## config.mk

```make
export PLATFORM = ihp-sg13g2
export DESIGN_NAME = day_7_stream_ctrl
export DESIGN_NICKNAME = d
export VERILOG_FILES = /design/src/rtl/day_7_pkg.sv /design/src/rtl/day_7_beam_step.sv /design/src/rtl/day_7_stream_ctrl.sv
export SDC_FILE = /design/constraint.sdc
export NUM_CORES = 2
export LEC_CHECK = 0
export BUFFER_PORTS_ARGS = -buffer_cell sg13g2_buf_2
export CAP_MARGIN = 15
export CORE_ASPECT_RATIO = 2
export CORE_MARGIN = 35
export CORE_UTILIZATION = 61
export CTS_CLUSTER_SIZE = 6
export DETAILED_ROUTE_END_ITERATION = 12
export GPL_TIMING_DRIVEN = 0
export PLACE_DENSITY = 0.89
export SYNTH_ARGS = -nofsm -noshare
export SYNTH_HDL_FRONTEND = slang
export SYNTH_HIERARCHICAL = 1
export SYNTH_SLANG_ARGS = --single-unit
```

## constraint.sdc

```tcl
create_clock -name clk -period 20.4 [get_ports clk]
set_clock_uncertainty 0.15 [all_clocks]
set_input_delay 1.02 -clock clk [delete_from_list [all_inputs] [get_ports clk]]
set_output_delay 1.02 -clock clk [all_outputs]
set_load 0.05 [all_outputs]
```

## src/rtl/day_7_pkg.sv

```systemverilog
// Shared types and constants for the day 7 beam-splitter stream controller.
package day_7_pkg;

    localparam int unsigned DEF_WIDTH  = 141;
    localparam int unsigned DEF_HEIGHT = 141;
    localparam int unsigned CNT_W      = 8;
    localparam int unsigned RES_W      = 32;

    localparam logic [7:0] CH_DOT   = 8'h2E;
    localparam logic [7:0] CH_SPLIT = 8'h5E;
    localparam logic [7:0] CH_START = 8'h53;
    localparam logic [7:0] CH_NL    = 8'h0A;
    localparam logic [7:0] CH_CR    = 8'h0D;

    typedef enum logic [2:0] {
        ST_IDLE,
        ST_FILL,
        ST_STEP,
        ST_DONE,
        ST_ERROR
    } state_t;

endpackage

```

## src/rtl/day_7_beam_step.sv

```systemverilog
// One beam-propagation step: splitters under the beam fan out left/right.
module day_7_beam_step
    import day_7_pkg::*;
#(
    parameter int unsigned WIDTH = DEF_WIDTH
) (
    input  logic [WIDTH-1:0] beam,
    input  logic [WIDTH-1:0] row,
    output logic [WIDTH-1:0] beam_next,
    output logic [CNT_W-1:0] split_cnt
);

    logic [WIDTH-1:0] hit;
    logic [WIDTH-1:0] pass;

    assign hit  = beam & row;
    assign pass = beam & ~row;

    // Shifts stay WIDTH bits wide, so edge splits lose their outward half.
    assign beam_next = pass | (hit << 1) | (hit >> 1);

    always_comb begin
        split_cnt = '0;
        for (int unsigned i = 0; i < WIDTH; i++) begin
            split_cnt = split_cnt + CNT_W'(hit[i]);
        end
    end

endmodule

```

## src/rtl/day_7_stream_ctrl.sv

```systemverilog
// Streaming day 7 controller: builds one row from ASCII bytes, then steps the beam.
module day_7_stream_ctrl
    import day_7_pkg::*;
#(
    parameter int unsigned WIDTH  = DEF_WIDTH,
    parameter int unsigned HEIGHT = DEF_HEIGHT
) (
    input  logic             clk,
    input  logic             rst,
    input  logic             start,
    input  logic             in_valid,
    output logic             in_ready,
    input  logic [7:0]       in_data,
    output logic             done,
    output logic             err,
    output logic [RES_W-1:0] result
);

    localparam int unsigned COL_W = $clog2(WIDTH + 1);
    localparam int unsigned ROW_W = $clog2(HEIGHT + 1);

    state_t             state,   state_n;
    logic [WIDTH-1:0]   row_buf, row_n;
    logic [WIDTH-1:0]   smask,   smask_n;
    logic [WIDTH-1:0]   beam,    beam_n;
    logic [COL_W-1:0]   col,     col_n;
    logic [ROW_W-1:0]   row_idx, row_idx_n;
    logic [RES_W-1:0]   sum,     sum_n;
    logic [RES_W-1:0]   result_n;
    logic [WIDTH-1:0]   step_beam;
    logic [CNT_W-1:0]   step_cnt;

    day_7_beam_step #(.WIDTH(WIDTH)) u_step (
        .beam      (beam),
        .row       (row_buf),
        .beam_next (step_beam),
        .split_cnt (step_cnt)
    );

    always_comb begin
        state_n   = state;
        row_n     = row_buf;
        smask_n   = smask;
        beam_n    = beam;
        col_n     = col;
        row_idx_n = row_idx;
        sum_n     = sum;
        result_n  = result;

        case (state)
            ST_IDLE, ST_DONE, ST_ERROR: begin
                if (start) begin
                    row_n     = '0;
                    smask_n   = '0;
                    beam_n    = '0;
                    col_n     = '0;
                    row_idx_n = '0;
                    sum_n     = '0;
                    result_n  = '0;
                    state_n   = ST_FILL;
                end
            end

            ST_FILL: begin
                if (in_valid && in_ready) begin
                    case (in_data)
                        CH_DOT, CH_SPLIT, CH_START: begin
                            if (col == COL_W'(WIDTH)) begin
                                state_n = ST_ERROR;
                            end else begin
                                row_n[col] = (in_data == CH_SPLIT);
                                if (in_data == CH_START) begin
                                    smask_n[col] = 1'b1;
                                end
                                col_n = col + COL_W'(1);
                            end
                        end
                        CH_CR: ;
                        CH_NL: state_n = (col == COL_W'(WIDTH)) ? ST_STEP : ST_ERROR;
                        default: state_n = ST_ERROR;
                    endcase
                end
            end

            ST_STEP: begin
                // Row 0 only seeds the beam from its single S; later rows propagate it.
                if (row_idx == '0) begin
                    if (!$onehot(smask)) begin
                        state_n = ST_ERROR;
                    end else begin
                        beam_n = smask;
                    end
                end else if (smask != '0) begin
                    state_n = ST_ERROR;
                end else begin
                    beam_n = step_beam;
                    sum_n  = sum + RES_W'(step_cnt);
                end

                if (state_n != ST_ERROR) begin
                    row_n     = '0;
                    smask_n   = '0;
                    col_n     = '0;
                    row_idx_n = row_idx + ROW_W'(1);
                    if (row_idx == ROW_W'(HEIGHT - 1)) begin
                        state_n  = ST_DONE;
                        result_n = sum_n;
                    end else begin
                        state_n = ST_FILL;
                    end
                end
            end

            default: state_n = ST_IDLE;
        endcase
    end

    always_ff @(posedge clk or posedge rst) begin
        if (rst) begin
            state    <= ST_IDLE;
            row_buf  <= '0;
            smask    <= '0;
            beam     <= '0;
            col      <= '0;
            row_idx  <= '0;
            sum      <= '0;
            result   <= '0;
            in_ready <= 1'b0;
            done     <= 1'b0;
            err      <= 1'b0;
        end else begin
            state    <= state_n;
            row_buf  <= row_n;
            smask    <= smask_n;
            beam     <= beam_n;
            col      <= col_n;
            row_idx  <= row_idx_n;
            sum      <= sum_n;
            result   <= result_n;
            in_ready <= (state_n == ST_FILL);
            done     <= (state_n == ST_DONE);
            err      <= (state_n == ST_ERROR);
        end
    end

endmodule

```

==> results.md <==
* Multiplexer share of the synthesized area at 0.00852
* RSZ-0062 raised after global routing: false
* Initial core utilization at 0.615
* H-tree Lvls at 4
* Largest net degree at the start of global routing at 17
* Setup WS pre-CTS at roughly 11 ns
* Most common cell after layout, fill and taps aside: buf_1
* Port bufs at 42
* Die Height at around 560 um
* Rel. slew slack at 0.594
* GP Congestion at a little over 0.6
* Crit Path Class: reg -> reg
* Final hold slack at about 0.15 ns
* #FFs+latches synth at 508
* Pleak at 3.04 uW
* Share of cells above drive strength 1 at 0.0754
* # rows at 130
* Crit-path most repeated cell: xnor2_1
* WL final at between 200000 and 250000 um
* Most frequent cells in the layout: buf_1 (731), o21ai_1 (586), dfrbpq_1 (508)
* Ys Warns at 4
* Maximum vdd drop at 1.68 mV
* Reg clk slew, reported paths at 0.02 ns
* Status: complete, but fails checks
* Final setup viols at 0
* CP arrival at 9.50 ns
* CP Max Fanout at 8
* Max stage delay cell, worst path: a221oi_1
* CP delay by family, top: XOR/XNOR gates
* Final hold violations at 0
* Post-synth top area share at 0.333
* Worst-case clock buffer depth at 3
* Hold endpoint: beam[53]
* Final nets at approximately 6000
* Boundary pin count at 47
* DRC at 0
* Total CTS buffers at 102
* Hold path start: beam[53]
* CTS root buf: buf_16
* Tmin final at 9.43 ns
* Fin crit share at 0.462
* First-pass GRT wire length at 338000 um
* Inserted Diodes at 0
* Post_cts resized at 0
* Max-cap violations at 0
* Die area at 0.179 mm^2
* Compound-Gate Fraction of Synth Area at 0.187
* Slew Viols, Final at 0
* Post-synthesis simple-gate area fraction at 0.266
* Reg-to-reg startpoint: row_buf[79]
* Worst Path Required at 20.47 ns
* Routed via count at 46600
* Syn_area_per_cell at 13.7 um^2
* PwrDens at about 39 mW/mm^2
* Fmax at approximately 110 MHz
* CP Launch Type: flip-flop
* Setup tns final at 0 ns
* Tightest Hold Check Type: reg -> reg
* Total track usage at 0.169
* Dominant cell type by area after synthesis: dfrbpq_1
* ANT nets after route at 0
* Worst Setup End Kind: flip-flop
* Synth-to-layout area growth at 10.8%
* DR vias/cell at a little under 8
* Initial antenna violation count at 0
* Number of global-route vias before repair at 40400
* Post-Syn Nets at 5479
* Tap cells at 0
* Reg2reg path depth at 43
* Hold Path Depth at 2
* Largest family of logic cells by synthesized area: simple AND/OR/NAND/NOR gates
* Mapped Cells at 5467
* Dominant synthesized flop cell: dfrbpq_1
* DP Wirelength at 194000 um
* TritonCTS clock tree: done
* Crit. Startpoint: row_buf[79]
* FILL cells at 5554
* Routed wire per std cell at ~40 um
* Post-synth cell types at 37
* Max-fanout violation count at 1
* Largest cells by area after synthesis: dfrbpq_1 (33%), xnor2_1 (7.9%), o21ai_1 (7.1%)
* Worst r2r dst: sum[31]
* Final setup margin at 10.97 ns
* DRT iter0 DRCs at 5857
* Core area at 0.121 mm^2
* Failing checks: max-fanout violations
* Sequential cell area fraction in the yosys report at 0.333
* Drt first pass iters at 7
* Grt total ovfl at 0
* Post-Synthesis Cell Area at 0.0747 mm^2
* Slowest cell delay on critical path at between 0.7 and 0.8 ns
* FF-to-FF setup slack at 10.97 ns
* Insertion delay to the later sink of the worst-skew pair at approximately 0.34 ns
* Die width at 317 um
* Clock Sinks at 508
* XOR/XNOR Fraction of Synth Area at 0.108
* Hold_buf cts at 0
* Worst-margin pin slew at 1.02 ns
* Postcts setup bufs at 0
* Worst path bufs/invs at 6
[where the power goes]
group	internal, uW	switching [uW]	total (uW)
clock network	802	367	1170
registers	1360	2.45	1370
logic	214	439	654
[flip-flops by register name, summed over array words and instances (netlist names), 2 cells and up]
signal / cells
beam: 141
state: 2
sum: 32
row_buf: 141
result: 32
col: 8
row_idx: 8
smask: 141
[cells in the mapped netlist (12+ instances only)]
cell type / instances
nand3b_1: 12
a21o_1: 233
buf_8: 51
nand2_2: 20
or3_1: 26
nor2b_1: 29
nor4_1: 56
mux2_1: 34
buf_4: 56
and2_1: 230
and3_1: 22
a221oi_1: 29
nand2_1: 423
a22oi_1: 67
or2_1: 40
and4_1: 151
inv_1: 246
nand2b_1: 307
o21ai_1: 586
dfrbpq_1: 508
nand3_1: 183
xnor2_1: 409
a21oi_1: 392
nor3_1: 74
a21oi_2: 69
buf_1: 383
buf_2: 78
nor2_1: 378
nand4_1: 202
xor2_1: 145
[kinds of logic (layout without fill, tap and decap cells)]
group	count (synthesis)	after routing
simple gates	2170	2170
compound gates	1376	1376
buf+inv	824	1328
xor+xnor	554	554
flops	508	508
mux	35	35
[cell type report]
| type | count | area (um^2) | area share |
|---|---|---|---|
| clock inverter | 1 | 7.26 | 0.0000877 |
| buffer | 578 | 5960 | 0.0720 |
| multi-input combinational | 4135 | 42500 | 0.514 |
| clock buffer | 113 | 5130 | 0.0619 |
| timing repair buffer | 390 | 2910 | 0.0351 |
| sequential | 508 | 24900 | 0.301 |
| inverter | 246 | 1340 | 0.0162 |
[routing by layer]
layer   part of all wire  wire, um  vias to the layer above  track usage
Metal1                 -         -                    20000            -
Metal2              0.40     95700                    21200        0.400
Metal3              0.28     67800                     5021        0.163
Metal4              0.32     75900                      427        0.152
Metal5            0.0059      1430                        -     0.000340
[per-stage QoR]
step | util | total power [uW] | instances | area [um^2]
after floorplan | - | 1770 | 5467 | 74700
after global placement | 0.618 | 1940 | 5509 | 75100
after global routing | 0.681 | 3220 | 5971 | 82800
final | 0.681 | 3190 | 5971 | 82800
after detailed placement | 0.639 | 1980 | 5857 | 77600
after CTS | 0.681 | 3130 | 5971 | 82800
[tightest hold or removal path: stages, from the launching register on]
cell	delay, ns
dfrbpq_1	0.17
nand2b_1	0.04
o21ai_1	0.05
[worst max-delay path by stage]
| stage | endpoint | slack, ns | cells after the start |
|---|---|---|---|
| 4_1_cts | sum[31] | 11.16 | 42 |
| 3_5_place_dp | sum[31] | 11.17 | 42 |
| 3_3_place_gp | beam[2] | 7.02 | 2 |
| 6_report | sum[31] | 10.97 | 43 |
| 5_1_grt | result[28] | 10.52 | 44 |
| 2_1_floorplan | beam[0] | 10.49 | 1 |
(Power assumes the default switching activity.)
